`config.mk`:
```
export PLATFORM = asap7
export DESIGN_NAME = lane_demand_sensor
export DESIGN_NICKNAME = d
export VERILOG_FILES = /design/src/rtl/lane_demand_sensor.sv
export SDC_FILE = /design/constraint.sdc
export NUM_CORES = 1
export LEC_CHECK = 0
export BUFFER_PORTS_ARGS = -buffer_cell BUFx2_ASAP7_75t_R
export CAP_MARGIN = 20
export CORE_UTILIZATION = 60
export CORNER = BC
export DETAILED_ROUTE_END_ITERATION = 10
export HOLD_SLACK_MARGIN = 12.0
export PLACE_DENSITY = 0.85
export SYNTH_ARGS = -nofsm -noshare
export SYNTH_HDL_FRONTEND = slang
export SYNTH_SLANG_ARGS = --single-unit
```
`constraint.sdc`:
```
# times in ps, capacitances in fF
create_clock -name clk -period 337 [get_ports clk]
set_input_delay 16.85 -clock clk [delete_from_list [all_inputs] [get_ports clk]]
set_output_delay 16.85 -clock clk [all_outputs]
set_load 0.5 [all_outputs]
```
`src/rtl/lane_demand_sensor.sv`:
```
// Per-lane queued-car counters with green-time drain and an emergency grant FSM.
// Define LANE_OVF_FLAG_EN to add the sticky per-lane ovfFlag output.
module lane_demand_sensor #(
    parameter int DRAIN_PERIOD = 4,
    parameter int EMG_HOLD     = 8
) (
    input  logic        clk,
    input  logic        rst,
    input  logic [7:0]  arrive,
    input  logic [7:0]  green,
    input  logic [7:0]  emgSense,
    output logic [63:0] lanes,
    output logic        emgSignal,
`ifdef LANE_OVF_FLAG_EN
    output logic [7:0]  ovfFlag,
`endif
    output logic [7:0]  emgLane
);

    localparam logic [7:0] DRAIN_LAST = 8'(DRAIN_PERIOD - 1);
    localparam logic [7:0] HOLD_LOAD  = 8'(EMG_HOLD - 1);

    typedef enum logic [1:0] {
        IDLE,
        ACTIVE,
        HOLD
    } emg_state_t;

    logic [7:0][7:0] count;
    logic [7:0][7:0] timer;
    logic [7:0]      depart;
    logic [7:0]      pick;
    logic            granted_live;
    emg_state_t      state;
    logic [7:0]      hold_cnt;

    assign lanes = count;

    always_comb begin
        depart = '0;
        for (int i = 0; i < 8; i++) begin
            depart[i] = green[i] && (timer[i] == DRAIN_LAST);
        end
    end

    always_ff @(posedge clk or negedge rst) begin
        if (!rst) begin
            count <= '0;
            timer <= '0;
        end else begin
            for (int i = 0; i < 8; i++) begin
                if (!green[i] || depart[i]) begin
                    timer[i] <= 8'd0;
                end else begin
                    timer[i] <= timer[i] + 8'd1;
                end
                if (arrive[i] && !depart[i] && count[i] != 8'hFF) begin
                    count[i] <= count[i] + 8'd1;
                end else if (depart[i] && !arrive[i] && count[i] != 8'h00) begin
                    count[i] <= count[i] - 8'd1;
                end
            end
        end
    end

`ifdef LANE_OVF_FLAG_EN
    // Sticky: a dropped arrival on a full lane is remembered until reset.
    always_ff @(posedge clk or negedge rst) begin
        if (!rst) begin
            ovfFlag <= '0;
        end else begin
            for (int i = 0; i < 8; i++) begin
                if (arrive[i] && !depart[i] && count[i] == 8'hFF) begin
                    ovfFlag[i] <= 1'b1;
                end
            end
        end
    end
`endif

    // Ascending scan so the highest set sensor bit wins.
    always_comb begin
        pick = '0;
        for (int i = 0; i < 8; i++) begin
            if (emgSense[i]) begin
                pick    = '0;
                pick[i] = 1'b1;
            end
        end
    end

    assign granted_live = |(emgSense & emgLane);

    always_ff @(posedge clk or negedge rst) begin
        if (!rst) begin
            state     <= IDLE;
            hold_cnt  <= 8'd0;
            emgSignal <= 1'b0;
            emgLane   <= 8'h00;
        end else begin
            unique case (state)
                IDLE: begin
                    if (emgSense != 8'h00) begin
                        emgLane   <= pick;
                        emgSignal <= 1'b1;
                        state     <= ACTIVE;
                    end
                end
                ACTIVE: begin
                    if (!granted_live) begin
                        hold_cnt <= HOLD_LOAD;
                        state    <= HOLD;
                    end
                end
                HOLD: begin
                    if (granted_live) begin
                        state <= ACTIVE;
                    end else if (hold_cnt == 8'd0) begin
                        emgSignal <= 1'b0;
                        emgLane   <= 8'h00;
                        state     <= IDLE;
                    end else begin
                        hold_cnt <= hold_cnt - 8'd1;
                    end
                end
                default: begin
                    state <= IDLE;
                end
            endcase
        end
    end

endmodule
```
`asap7_excerpts/config.mk`:
```
# From asap7/config.mk (excerpt)
# The design's config.mk overrides what is set with ?=.
export DONT_USE_CELLS          = *x1p*_ASAP7* *xp*_ASAP7*
export DONT_USE_CELLS          += SDF* ICG*
export MIN_ROUTING_LAYER       ?= M2
export MIN_CLK_ROUTING_LAYER   ?= M4
export MAX_ROUTING_LAYER       ?= M7
```
`asap7_excerpts/tech.lef`:
```
# From asap7/lef/asap7_tech_1x_201209.lef (excerpt)
LAYER M1
  TYPE ROUTING ;
  DIRECTION VERTICAL ;
  PITCH 0.036 ;
  WIDTH 0.018 ;
END M1
LAYER M2
  TYPE ROUTING ;
  DIRECTION HORIZONTAL ;
  WIDTH 0.018 ;
  PITCH 0.045 0.036 ;
END M2
LAYER M3
  TYPE ROUTING ;
  DIRECTION VERTICAL ;
  PITCH 0.036 ;
  WIDTH 0.018 ;
END M3
LAYER M4
  TYPE ROUTING ;
  DIRECTION HORIZONTAL ;
  PITCH 0.048 ;
  WIDTH 0.024 ;
END M4
LAYER M5
  TYPE ROUTING ;
  DIRECTION VERTICAL ;
  PITCH 0.048 ;
  WIDTH 0.024 ;
END M5
LAYER M6
  TYPE ROUTING ;
  DIRECTION HORIZONTAL ;
  PITCH 0.064 ;
  WIDTH 0.032 ;
END M6
LAYER M7
  TYPE ROUTING ;
  DIRECTION VERTICAL ;
  PITCH 0.064 ;
  WIDTH 0.032 ;
  TYPE ROUTING ;
  DIRECTION VERTICAL ;
END M7
# From asap7/lef/asap7sc7p5t_28_R_1x_220121a.lef (excerpt)
SITE asap7sc7p5t
  CLASS CORE ;
  SIZE 0.054 BY 0.270 ;
END asap7sc7p5t
```
`asap7_excerpts/setRC.tcl`:
```
# From asap7/setRC.tcl (excerpt)
# Resistance in kohm and capacitance in fF, per um of wire. Final timing uses extracted values instead.
set_layer_rc -layer M2 -resistance 4.62311E-02 -capacitance 1.84542E-01
set_layer_rc -layer M3 -resistance 3.63251E-02 -capacitance 1.53955E-01
set_layer_rc -layer M4 -resistance 2.03083E-02 -capacitance 1.89434E-01
set_layer_rc -layer M5 -resistance 1.93005E-02 -capacitance 1.71593E-01
set_layer_rc -layer M6 -resistance 1.18619E-02 -capacitance 1.76146E-01
set_layer_rc -layer M7 -resistance 1.25311E-02 -capacitance 1.47030E-01
set_wire_rc -signal -resistance 3.23151E-02 -capacitance 1.73323E-01
set_wire_rc -clock -resistance 5.13971E-02 -capacitance 1.44549E-01
```
`asap7_excerpts/cells.lib`:
```
/* An excerpt, not the whole library; the values are those that the flow read. Cells: for some kinds
   of gate, the type with the most instances after synthesis of run 1. It also covers part of the
   worst setup path after synthesis of run 1. Delay tables are given for some arcs of that path, cut
   to the rows and columns near its slews and loads. The other tables are samples, cut to their
   first index points. Units and nominal conditions, the same in each file, are given once.
   Everything else is left out. */
/* asap7/lib/NLDM/asap7sc7p5t_INVBUF_RVT_FF_nldm_220122.lib.gz */
library (asap7sc7p5t_INVBUF_RVT_FF_nldm_211120) {
  delay_model : table_lookup;
  capacitive_load_unit (1,ff);
  leakage_power_unit : "1pW";
  time_unit : "1ps";
  voltage_unit : "1V";
  nom_temperature : 0;
  nom_voltage : 0.77;
  operating_conditions (PVT_0P77V_0C) {
    process : 1;
    temperature : 0;
    voltage : 0.77;
  }
  cell (INVx1_ASAP7_75t_R) {
    area : 0.04374;
    leakage_power () {
      value : 32.6162;
    }
    pin (Y) {
      direction : output;
      function : "!A";
      max_capacitance : 46.08;
    }
    pin (A) {
      direction : input;
      capacitance : 0.683716;
      rise_capacitance : 0.683678;
      fall_capacitance : 0.683716;
    }
  }
}
/* asap7/lib/NLDM/asap7sc7p5t_OA_RVT_FF_nldm_211120.lib.gz */
library (asap7sc7p5t_OA_RVT_FF_nldm_211120) {
  lu_table_template (delay_template_7x7_x1) {
    variable_1 : input_net_transition;
    variable_2 : total_output_net_capacitance;
  }
  cell (OA21x2_ASAP7_75t_R) {
    area : 0.10206;
    pin (Y) {
      direction : output;
      function : "(A1 * B) + (A2 * B)";
      max_capacitance : 92.16;
      timing () {
        related_pin : "A1";
        timing_sense : positive_unate;
        timing_type : combinational;
        cell_rise (delay_template_7x7_x1) {
          index_1 ("10, 20");
          index_2 ("1.44, 2.88");
          values ( \
            "17.2546, 19.8084", \
            "20.0816, 22.6091" \
          );
        }
      }
    }
    pin (A1) {
      direction : input;
      capacitance : 0.618357;
      rise_capacitance : 0.61012;
      fall_capacitance : 0.618357;
    }
    pin (A2) {
      direction : input;
      capacitance : 0.64849;
      rise_capacitance : 0.64849;
      fall_capacitance : 0.648421;
    }
    pin (B) {
      direction : input;
      capacitance : 0.636321;
      rise_capacitance : 0.636321;
      fall_capacitance : 0.629252;
    }
  }
}
/* asap7/lib/NLDM/asap7sc7p5t_SIMPLE_RVT_FF_nldm_211120.lib.gz */
library (asap7sc7p5t_SIMPLE_RVT_FF_nldm_250407) {
  lu_table_template (delay_template_7x7) {
    variable_1 : input_net_transition;
    variable_2 : total_output_net_capacitance;
  }
  power_lut_template (power_template_7x7) {
    variable_1 : input_transition_time;
    variable_2 : total_output_net_capacitance;
  }
  cell (AND3x1_ASAP7_75t_R) {
    area : 0.08748;
    cell_leakage_power : 64.4823;
    leakage_power () {
      value : 64.4823;
    }
    pin (Y) {
      direction : output;
      function : "(A * B * C)";
      max_capacitance : 46.08;
      timing () {
        related_pin : "C";
        timing_sense : positive_unate;
        timing_type : combinational;
        cell_fall (delay_template_7x7) {
          index_1 ("10, 20, 40");
          index_2 ("0.72, 1.44, 2.88");
          values ( \
            "13.1027, 15.0537, 18.5917", \
            "15.9746, 17.9579, 21.5274", \
            "20.0091, 22.0642, 25.6933" \
          );
        }
      }
    }
    pin (A) {
      direction : input;
      capacitance : 0.653322;
      rise_capacitance : 0.652422;
      fall_capacitance : 0.653322;
    }
    pin (B) {
      direction : input;
      capacitance : 0.612447;
      rise_capacitance : 0.612447;
      fall_capacitance : 0.601276;
    }
    pin (C) {
      direction : input;
      capacitance : 0.645417;
      rise_capacitance : 0.645417;
      fall_capacitance : 0.633478;
    }
  }
  cell (NOR2x1_ASAP7_75t_R) {
    area : 0.08748;
    pin (Y) {
      direction : output;
      function : "(!A * !B)";
      max_capacitance : 46.08;
      timing () {
        related_pin : "A";
        timing_sense : negative_unate;
        timing_type : combinational;
        cell_rise (delay_template_7x7) {
          index_1 ("40, 80, 160");
          index_2 ("0.72, 1.44");
          values ( \
            "11.8207, 14.7139", \
            "14.3046, 18.1744", \
            "17.0951, 22.3245" \
          );
        }
      }
    }
    pin (A) {
      direction : input;
      capacitance : 1.08944;
      rise_capacitance : 1.05275;
      fall_capacitance : 1.08944;
    }
    pin (B) {
      direction : input;
      capacitance : 1.10419;
      rise_capacitance : 1.10419;
      fall_capacitance : 1.10223;
    }
  }
  cell (OR5x1_ASAP7_75t_R) {
    area : 0.11664;
    pin (Y) {
      direction : output;
      function : "(A) + (B) + (C) + (D) + (E)";
      max_capacitance : 46.08;
      timing () {
        related_pin : "E";
        timing_sense : positive_unate;
        timing_type : combinational;
        cell_fall (delay_template_7x7) {
          index_1 ("5, 10, 20");
          index_2 ("0.72, 1.44, 2.88");
          values ( \
            "31.5083, 34.6834, 39.835", \
            "32.3439, 35.5111, 40.6736", \
            "33.7983, 36.968, 42.1233" \
          );
        }
      }
    }
    pin (A) {
      direction : input;
      capacitance : 0.56734;
      rise_capacitance : 0.56734;
      fall_capacitance : 0.565436;
    }
    pin (B) {
      direction : input;
      capacitance : 0.522478;
      rise_capacitance : 0.511084;
      fall_capacitance : 0.522478;
    }
    pin (C) {
      direction : input;
      capacitance : 0.520474;
      rise_capacitance : 0.508527;
      fall_capacitance : 0.520474;
    }
    pin (D) {
      direction : input;
      capacitance : 0.52088;
      rise_capacitance : 0.508005;
      fall_capacitance : 0.52088;
    }
    pin (E) {
      direction : input;
      capacitance : 0.561649;
      rise_capacitance : 0.547954;
      fall_capacitance : 0.561649;
    }
  }
  cell (XNOR2x2_ASAP7_75t_R) {
    area : 0.16038;
    cell_leakage_power : 154.365;
    leakage_power () {
      value : 154.365;
    }
    pin (Y) {
      direction : output;
      function : "(A * B) + (!A * !B)";
      max_capacitance : 92.16;
      timing () {
        related_pin : "B";
        timing_sense : non_unate;
        timing_type : combinational;
        cell_rise (delay_template_7x7) {
          index_1 ("5, 10");
          index_2 ("1.44, 2.88");
          values ( \
            "20.2804, 22.5535", \
            "21.748, 24.0141" \
          );
        }
      }
      internal_power () {
        related_pin : "B";
        rise_power (power_template_7x7) {
          index_1 ("5, 10, 20");
          index_2 ("1.44, 2.88");
          values ( \
            "1.28126, 1.30148", \
            "1.26902, 1.28803", \
            "1.2616, 1.28099" \
          );
        }
      }
    }
    pin (A) {
      direction : input;
      capacitance : 1.08224;
      rise_capacitance : 1.07583;
      fall_capacitance : 1.08224;
    }
    pin (B) {
      direction : input;
      capacitance : 1.01434;
      rise_capacitance : 1.01434;
      fall_capacitance : 0.918217;
    }
  }
}
/* asap7/lib/NLDM/asap7sc7p5t_SEQ_RVT_FF_nldm_220123.lib */
library (asap7sc7p5t_SEQ_RVT_FF_nldm_220123) {
  power_lut_template (passive_power_template_7x1) {
    variable_1 : input_transition_time;
  }
  cell (DFFASRHQNx1_ASAP7_75t_R) {
    area : 0.37908;
    leakage_power () {
      value : 190.671;
    }
    pin (QN) {
      direction : output;
      function : "IQN";
      max_capacitance : 46.08;
    }
    pin (CLK) {
      direction : input;
      capacitance : 0.503152;
      rise_capacitance : 0.503152;
      fall_capacitance : 0.502958;
      internal_power () {
        when : "(!D * !RESETN * !SETN * !QN)";
        rise_power (passive_power_template_7x1) {
          index_1 ("5, 10, 20");
          values ( \
            "0.3345, 0.32966, 0.324972" \
          );
        }
      }
    }
    pin (D) {
      direction : input;
      capacitance : 0.623429;
      rise_capacitance : 0.623429;
      fall_capacitance : 0.620511;
    }
    pin (RESETN) {
      direction : input;
      capacitance : 0.802909;
      rise_capacitance : 0.802909;
      fall_capacitance : 0.800303;
    }
    pin (SETN) {
      direction : input;
      capacitance : 1.16446;
      rise_capacitance : 1.16211;
      fall_capacitance : 1.16446;
    }
    ff (IQN,IQNN) {
      clear : "!SETN";
      clocked_on : "CLK";
      next_state : "!D";
      preset : "!RESETN";
    }
  }
}
```
# Use of the excerpt's cells after synthesis of run 1

Cells by type:

| cell type        | count | area (um^2) |
|---|---|---|
| DFFASRHQNx1      | 147   | 55.725 |
| INVx1            | 115   | 5.030 |
| AND3x1           | 69    | 6.036 |
| XNOR2x2          | 46    | 7.377 |
| NOR2x1           | 41    | 3.587 |
| OA21x2           | 25    | 2.552 |
| OR5x1            | 9     | 1.050 |
| other types (29) | 415   | 44.148 |
| all cells        | 867   | 125.505 |

# Slew, load and delay along the worst setup path after synthesis of run 1

OpenSTA, ideal clock, no wires.

Kind: register to register
Launch clock arrival: 0.0 ps

Arc by arc:

| cell type   | arc       | edge in and out | slew at the input (ps) | fanout | load capacitance (fF) | arc delay (ps) |
|---|---|---|---|---|---|---|
| DFFASRHQNx1 | CLK to QN | rise to fall    | 0.0                    | 1      | 1.33                  | 38.3 |
| BUFx6f      | A to Y    | fall to fall    | 18.3                   | 8      | 5.59                  | 17.5 |
| OR4x1       | B to Y    | fall to fall    | 8.4                    | 4      | 2.28                  | 30.0 |
| OR5x1       | E to Y    | fall to fall    | 18.1                   | 1      | 0.63                  | 33.1 |
| AND3x1      | C to Y    | fall to fall    | 11.3                   | 1      | 1.33                  | 15.1 |
| BUFx6f      | A to Y    | fall to fall    | 9.1                    | 7      | 7.08                  | 15.3 |
| INVx3       | A to Y    | fall to rise    | 9.4                    | 6      | 5.15                  | 9.2 |
| FAx1        | CI to CON | rise to fall    | 12.6                   | 5      | 4.14                  | 27.4 |
| NOR2x1      | A to Y    | fall to rise    | 48.9                   | 2      | 1.19                  | 14.4 |
| AND5x1      | E to Y    | rise to rise    | 16.4                   | 1      | 0.61                  | 30.3 |
| OA21x2      | A1 to Y   | rise to rise    | 11.7                   | 1      | 1.01                  | 17.0 |
| XNOR2x2     | B to Y    | rise to rise    | 7.5                    | 1      | 0.62                  | 19.7 |

Arrival time: 267.4 ps
Data required time: 322.3 ps
Setup slack: 54.9 ps

==> metrics, run 1 <==
status completed; number of fill cells 1030; DRT Pass-1 Iters 4; fin nets 1250; WP data arrival 355 ps; RR Endpoint lanes[6]; routed via count 9250; Skew-Pair Late Insertion Delay 62 ps; residual DRC count 0; crit-path max FO 7; Global Route Usage Sum 0.1048; Final setup viols 0; Worst setup SP type register; die area 271.0 µm²; Ys Warns 1; area of the multi-input gates 63.03 µm²; H-tree Lvls 4; pin count of the biggest net entering global routing 58; flop-to-flop setup slack 32 ps; DRT iter0 DRCs 170; Placer Congestion 0.5779; Async SR Flop Fraction 1.000; Total Power around 2700 µW; Leak 0.08116 µW; final worst path period need 305.3 ps; Switch Pwr 993.5 µW; most numerous cell in the Yosys netlist DFFASRHQNx1; Hold Fails Final Rpt 0; maxcap violations 0; sequential fraction of design power 0.363; Synth Instances 867; Hold WC Path Type primary input to register; clk slew on worst S/H paths 12 ps; Port Buf Inserts just under 100; Chip Width 16.46 µm; vias in the first global route 8644; switch share 0.3722; worst rel slew slack 0.2381; Cell Int Power about 1700 µW; reg2reg path depth 9; CTS tree built; combinational group share of total power 0.411; number of diodes 0; Fin Clk Skew 4.588 ps; first-pass GRT wire length around 3.8 mm; VDD IR-drop max between 4 and 5 mV; initial core utilization 0.6083; Setup crit start lanes[1]; chip height about 16 µm; area delta synth->final 22.26%; FF/Latch Area 55.72 µm²; PwrDens about 17000 nW/µm²; top cell type's share of synthesized area 0.4440; crit share post-route 0.9059; r2r startpoint lanes[1]; post-synth cell types 36; Top Ports 99; sequential area share after synthesis 0.4440; CTS root buf BUFx4; synthesized cell area roughly 130 µm²; Setup CP Type register to register; register bit total from synthesis 147; CP endpoint lanes[6]; clk buf depth 2; clock power share 0.226; Area contributors post-synth DFFASRHQNx1 44%, XNOR2x2 5.9%, AND3x1 4.8%; via/cell ratio 6.929; Slew Viols, Final 0; share of cells above drive strength 1 0.3336; Rows 53; Primary FF master, synth DFFASRHQNx1; area leader, netlist DFFASRHQNx1; RSZ-0062 raised after global routing false; Tightest Pin Transition 243.8 ps; final wirelength 2.263 mm; Syn Area/Cell 0.1448 µm²; Setup TNS Final 0 ps; DP HPWL 1.587 mm; core area about 210 µm²; TritonCTS Buffers 17; Worst setup EP type register; clock net sink count 147; synth cell count leaders 147 x DFFASRHQNx1, 115 x INVx1, 69 x AND3x1; ANT nets after route 0; grt ovf 0; fmax roughly 3300 MHz; Required @ worst endpoint 387 ps; WL per Instance 1.695 µm
## placed cells by master (no fill, tap or decap), types with 7 or more instances in the layout
| cell type | instances |
|---|---|
| AND2x2 | 54 |
| AND3x1 | 69 |
| AND4x1 | 38 |
| AND5x1 | 9 |
| AO21x1 | 35 |
| AO22x1 | 13 |
| AO32x1 | 12 |
| AOI21x1 | 12 |
| BUFx10 | 16 |
| BUFx2 | 195 |
| BUFx3 | 10 |
| DFFASRHQNx1 | 147 |
| FAx1 | 8 |
| INVx1 | 115 |
| INVx3 | 7 |
| NAND2x1 | 35 |
| NOR2x1 | 41 |
| OA21x2 | 25 |
| OAI21x1 | 33 |
| OR2x2 | 17 |
| OR3x1 | 41 |
| OR4x1 | 38 |
| OR5x1 | 9 |
| TIEHIx1 | 147 |
| XNOR2x2 | 46 |
| XOR2x2 | 24 |
## power by group through the flow
stage	combinational, µW	sequential [µW]	clock [µW]
detailed placement	1070	977	0
global placement	1060	976	0
floorplan	871	921	0
finish	1100	969	603
global route	1150	983	632
CTS	1100	966	610
## cells by family (layout without fill, tap and decap cells)
kind of cell	Yosys count	count (layout)	synth area share
xor+xnor	72	72	0.09224
buf+inv	136	352	0.05344
other cells	1	147	0.0003485
simple gates	359	359	0.2673
compound gates	144	144	0.1296
flops	147	147	0.4440
fa+ha+maj	8	8	0.01301
## registers in the layout, summed over array words and instances (netlist names)
| register | count |
|---|---|
| timer | 64 |
| state | 2 |
| emgLane | 8 |
| hold_cnt | 8 |
| lanes | 64 |
| emgSignal | 1 |
## worst max-delay path, cell delays in order, from the launching register on
cell         delay [ps]
DFFASRHQNx1          53
OR4x1                36
OR5x1                34
AND3x1               30
INVx3                18
FAx1                 33
NOR2x1               16
AND5x1               31
OA21x2               18
XNOR2x2              20
## per-stage QoR
step	area, µm²	hold WS [ps]	setup WS [ps]	utilization	cells
2_1_floorplan	131.9	-0.05350	54.91	-	1013
3_5_place_dp	141.6	32.21	37.11	0.6863	1209
6_report	153.4	16.21	31.72	0.7437	1335
4_1_cts	153.4	13.02	35.42	0.7437	1335
3_3_place_gp	141.6	32.30	43.08	0.6863	1209
5_1_grt	153.4	14.16	28.21	0.7437	1335
## worst min path at each step
| stage | from | endpoint | slack [ps] | cells past startpoint |
|---|---|---|---|---|
| 2_1_floorplan | rst | emgLane[0] | -0.05 | 0 |
| 3_3_place_gp | green[7] | timer[62] | 32 | 2 |
| 3_5_place_dp | green[7] | timer[62] | 32 | 2 |
| 4_1_cts | emgSense[3] | emgSignal | 13 | 5 |
| 5_1_grt | arrive[6] | lanes[51] | 14 | 5 |
| 6_report | emgSense[3] | emgSignal | 16 | 5 |
## cell type report
class                           count  share of cell area
Timing Repair Buffer              202             0.09740
Sequential cell                   147              0.3632
Clock buffer                       22             0.02537
Multi-Input combinational cell    583              0.4108
Tap cell                          106             0.02014
Tie cell                          147             0.04190
Inverter                          118             0.03411
Clock inverter                     10            0.007127
## per-layer routing
metal | vias to the layer above | wire length (µm) | GRT usage
M6 | 0 | 0 | 0
M2 | 5135 | 798 | 0.2397
M5 | 0 | 75 | 0.02853
M7 | - | 0 | 0
M4 | 82 | 211 | 0.02663
M3 | 508 | 1176 | 0.2194
M1 | 3525 | - | -
## timing repair
action | in CTS | in global routing
gates resized for setup | 0 | 0
setup buffers | 0 | 0
endpoints found under the hold margin | 171 | 0
hold buffers | 94 | 0
No activity file was read; power rests on OpenSTA's default activity.
==> run 2, diff against run 1 <==
PLACE_DENSITY = 0.89   (was 0.85)
RECOVER_POWER = 100   (was default)
SETUP_SLACK_MARGIN = 5.0   (was default)
==> run 2 against run 1 <==
Effect of this change: fmax is 3.8% lower; non-clock buffer count decreased by 7; die area unchanged; sequential share of layout area grew 0.25 points; cell count decreased by 0.52%; combinational power barely moved; clock skew is 0.11 ps higher; hold slack gained 0.33 ps; setup slack worse by 12 ps; largest cell class unchanged.
==> metrics, run 2 (synthesis results as in run 1) <==
status completed; number of fill cells 964; post-route cell area 152.4 µm²; CTS tree built; Rows 53; flop-to-flop setup slack 20 ps; Port Buf Inserts 98; Tightest Pin Transition roughly 250 ps; initial core utilization 0.6083; Top Ports 99; hold_sp arrive[6]; reg2reg path depth 9; crit-path max FO 7; Hold Fails Final Rpt 0; Chip Width 16.46 µm; Global Route Usage Sum 0.1048; Slew Viols, Final 0; CP endpoint lanes[6]; grt ovf 0; Fin Clk Skew 4.697 ps; pin count of the biggest net entering global routing 69; Hold Path Stages 5; H-tree Lvls 4; first-pass GRT wire length 3.816 mm; WL per Instance 1.709 µm; Worst setup SP type register; clock net sink count 147; worst rel slew slack 0.2254; Hold WC Path Type primary input to register; fin nets around 1200; RSZ-0062 raised after global routing false; RR Endpoint lanes[6]; Worst setup EP type register; most frequent cells in the layout 199 x BUFx2, 147 x DFFASRHQNx1, 147 x TIEHIx1, 118 x INVx1, 69 x AND3x1; fmax about 3200 MHz; # hold bufs at CTS 90; final worst path period need between 300 and 400 ps; clk buf depth 2; Hold WS 16.54 ps; Leak 0.08035 µW; M4 WL 236 µm; vias in the first global route 8524; WL M2 776 µm; post-CTS setup buffers 0; die area 271.0 µm²; CTS resizes 0; area post-placement 141.3 µm²; Setup crit start lanes[1]; DRT iter0 DRCs 164; DP HPWL roughly 1.6 mm; Required @ worst endpoint 388 ps; share of cells above drive strength 1 0.3273; core area 206.3 µm²; Setup TNS Final 0 ps; TritonCTS Buffers 17; routed via count 9307; chip height 16.46 µm; r2r startpoint lanes[1]; leading cell type in the layout, fill and taps excluded BUFx2; Setup CP Type register to register; WP data arrival 368 ps; DRT Pass-1 Iters 4; clk slew on worst S/H paths 14 ps; final wirelength 2.269 mm; VDD IR-drop max 5.280 mV; maxcap violations 0; Placer Congestion approximately 0.56; M3 routed WL 1.175 mm; Final setup viols 0; Skew-Pair Late Insertion Delay 63 ps; area delta synth->final 21.43%; residual DRC count 0; PwrDens approximately 17000 nW/µm²; via/cell ratio approximately 7.0; CTS root buf BUFx4; ANT nets after route 0; crit share post-route 0.9417; number of diodes 0
## run 2: final cells by class
class / count / area [µm²] / share of cell area
multi-input combinational: 583 / 62.97 / 0.4132
tie: 147 / 6.430 / 0.04219
inverter: 118 / 5.161 / 0.03387
tap: 106 / 3.091 / 0.02028
timing repair buffer: 195 / 14.22 / 0.09327
sequential: 147 / 55.72 / 0.3656
clock inverter: 10 / 0.9185 / 0.006027
clock buffer: 22 / 3.893 / 0.02554
## run 2: per-layer routing
metal / up-vias / share of wire / global-route usage
M1: 3512 / - / -
M2: 5080 / 0.34 / 0.2402
M3: 619 / 0.52 / 0.2178
M4: 94 / 0.10 / 0.02604
M5: 2 / 0.035 / 0.02991
M6: 0 / 0.00044 / 0.0007092
M7: - / 0 / 0.0004257
## run 2: critical path: stages (launching register included)
cell         delay [ps]
DFFASRHQNx1          54
OR4x1                36
OR5x1                34
AND3x1               28
INVx1                30
FAx1                 38
NOR2x1               16
AND5x1               31
OA21x2               17
XNOR2x2              20
## run 2: how the worst min path moves through the flow
| stage | end | slack, ps |
|---|---|---|
| finish | lanes[49] | 17 |
| global route | emgSignal | 13 |
| CTS | state[0] | 13 |
| detailed placement | timer[62] | 33 |
| global placement | timer[62] | 33 |
| floorplan | emgLane[0] | -0.05 |
## run 2: stage by stage
stage	cells	power (µW)	setup slack [ps]	utilization
after detailed placement	1206	2044	38.53	0.6850
final	1328	2660	19.64	0.7387
after global routing	1328	2752	12.27	0.7387
after CTS	1328	2671	35.72	0.7402
after global placement	1206	2028	44.25	0.6850
after floorplan	1013	1792	54.91	-
## run 2: where the power goes
part | leakage [µW] | internal [µW] | switching, µW | total (µW)
clock | 0.00431 | 334 | 275 | 608
sequential | 0.0163 | 735 | 242 | 977
combinational | 0.0597 | 595 | 479 | 1070
total | 0.0804 | 1660 | 995 | 2660
==> run 3, diff against run 2 <==
RECOVER_POWER = default   (was 100)
==> run 3 against run 2 <==
Effect of this change: sequential share of layout area is 0.073 points lower; critical path depth unchanged; register-to-register slack better by 12 ps; critical path type unchanged; highest routed layer unchanged.
==> metrics, run 3 (synthesis results as in run 1) <==
status completed; Leak 0.08078 µW; Tightest Pin Transition 217.2 ps; grt ovf 0; DRT iter0 DRCs 180; crit-path max FO 8; initial core utilization 0.6083; final worst slack 31.92 ps; FF/Latch Area ~56 µm²; final worst path period need about 300 ps; WL per Instance 1.709 µm; flop-to-flop setup slack 32 ps; clk slew on worst S/H paths about 14 ps; post-CTS setup buffers 0; Fin Clk Skew 4.686 ps; M3 routed WL 1.172 mm; vias in the first global route between 8000 and 9000; Worst setup SP type register; DRT Pass-1 Iters 4; first-pass GRT wire length 3.816 mm; clk buf depth 2; WP data arrival about 350 ps; reg2reg path depth 9; M4 WL around 230 µm; Placement Setup Slack between 30 and 40 ps; residual DRC count 0; Global Route Usage Sum 0.1048; worst rel slew slack 0.3214; Total Power 2667 µW; Placer Congestion 0.5621; RR Endpoint lanes[38]; DP HPWL 1.578 mm; number of fill cells 957; core area 206.3 µm²; CP Cell Sequence OR4x1, OR4x1, AND3x1, INVx1, FAx1, INVx1, AND5x1, AO21x1, XNOR2x2; share of cells above drive strength 1 0.3298; Top Ports 99; TritonCTS Buffers 17; H-tree Lvls 4; CP bufs+invs 2; Port Buf Inserts ~100; Final setup viols 0; leading cell type in the layout, fill and taps excluded BUFx2; Rows 53; pin count of the biggest net entering global routing 69; die area 271.0 µm²; Skew-Pair Late Insertion Delay 63 ps; WL M2 a little under 800 µm; area post-placement 141.3 µm²; Slew Viols, Final 0; Critical Path Max Stage Delay 60 ps; number of diodes 0; CTS root buf BUFx4; CTS tree built; RSZ-0062 raised after global routing false; maxcap violations 0; slowest CP cell DFFASRHQNx1; uppermost layer routed M6; chip height 16.46 µm; most frequent cells in the layout 191 x BUFx2, 147 x DFFASRHQNx1, 147 x TIEHIx1, 115 x INVx1, 69 x AND3x1; routed via count 9316; Hold WC Path Type primary input to asynchronous set/reset pin; Required @ worst endpoint 383 ps; Worst setup EP type register; VDD IR-drop max roughly 5.3 mV; Hold Fails Final Rpt 0; PwrDens 17460 nW/µm²; clock net sink count 147; fmax 3278 MHz; ANT nets after route 0; via/cell ratio 7.015; fin nets between 1000 and 1500; area delta synth->final 21.68%; Setup TNS Final 0 ps; Setup CP Type register to register; Chip Width roughly 16 µm; post-route cell area 152.7 µm²; crit share post-route 0.9053; r2r startpoint lanes[35]; cell family contributing the most delay on the critical path simple AND/OR/NAND/NOR gates; final wirelength 2.269 mm; area of the multi-input gates 63.03 µm²
## run 3: metrics by stage
step                      utilization  cells  hold slack (ps)
final                          0.7402   1328            10.46
after global routing           0.7402   1328            12.72
after CTS                      0.7402   1328            12.52
after detailed placement       0.6850   1206            32.97
after global placement         0.6850   1206            33.09
after floorplan                     -   1013         -0.05350
## run 3: what timing repair did
item                      CTS  global route
hold endpoints to repair  168             0
resized for setup           0             0
hold buffers               90             0
## run 3: routing by layer
metal / GRT usage / up-vias
M1: - / 3511
M2: 0.2402 / 5099
M3: 0.2178 / 610
M4: 0.02604 / 94
M5: 0.02991 / 2
M6: 0.0007092 / 0
M7: 0.0004257 / -
## run 3: power breakdown
part / total, µW / internal [µW] / switching (µW)
Sequential: 978 / 735 / 243
Combinational: 1080 / 601 / 480
Clock: 609 / 334 / 275
## run 3: worst max-delay path by stage
stage                      endpoint  slack, ps  cells after the start  startpoint
after global routing      lanes[38]         23                      9   lanes[35]
after global placement     lanes[6]         44                      9    lanes[1]
after detailed placement   lanes[6]         39                      9    lanes[1]
after floorplan            lanes[6]         55                     11    lanes[2]
final                     lanes[38]         32                      9   lanes[35]
after CTS                 lanes[38]         36                      9   lanes[35]
## run 3: layout make-up
cell class,instances,share of cell area
Tap cell,106,0.02024
Clock inverter,10,0.006015
Tie cell,147,0.04210
Sequential cell,147,0.3649
Clock buffer,22,0.02549
Inverter,118,0.03428
Timing Repair Buffer,195,0.09423
Multi-Input combinational cell,583,0.4127
## run 3: worst reg2reg max path, delay by kind of cell (launching register included)
kind            cells  stage delay, ps
simple gates        4             116
flops               1              60
buf+inv             2              40
fa+ha+maj           1              36
xor+xnor            1              21
compound gates      1              16
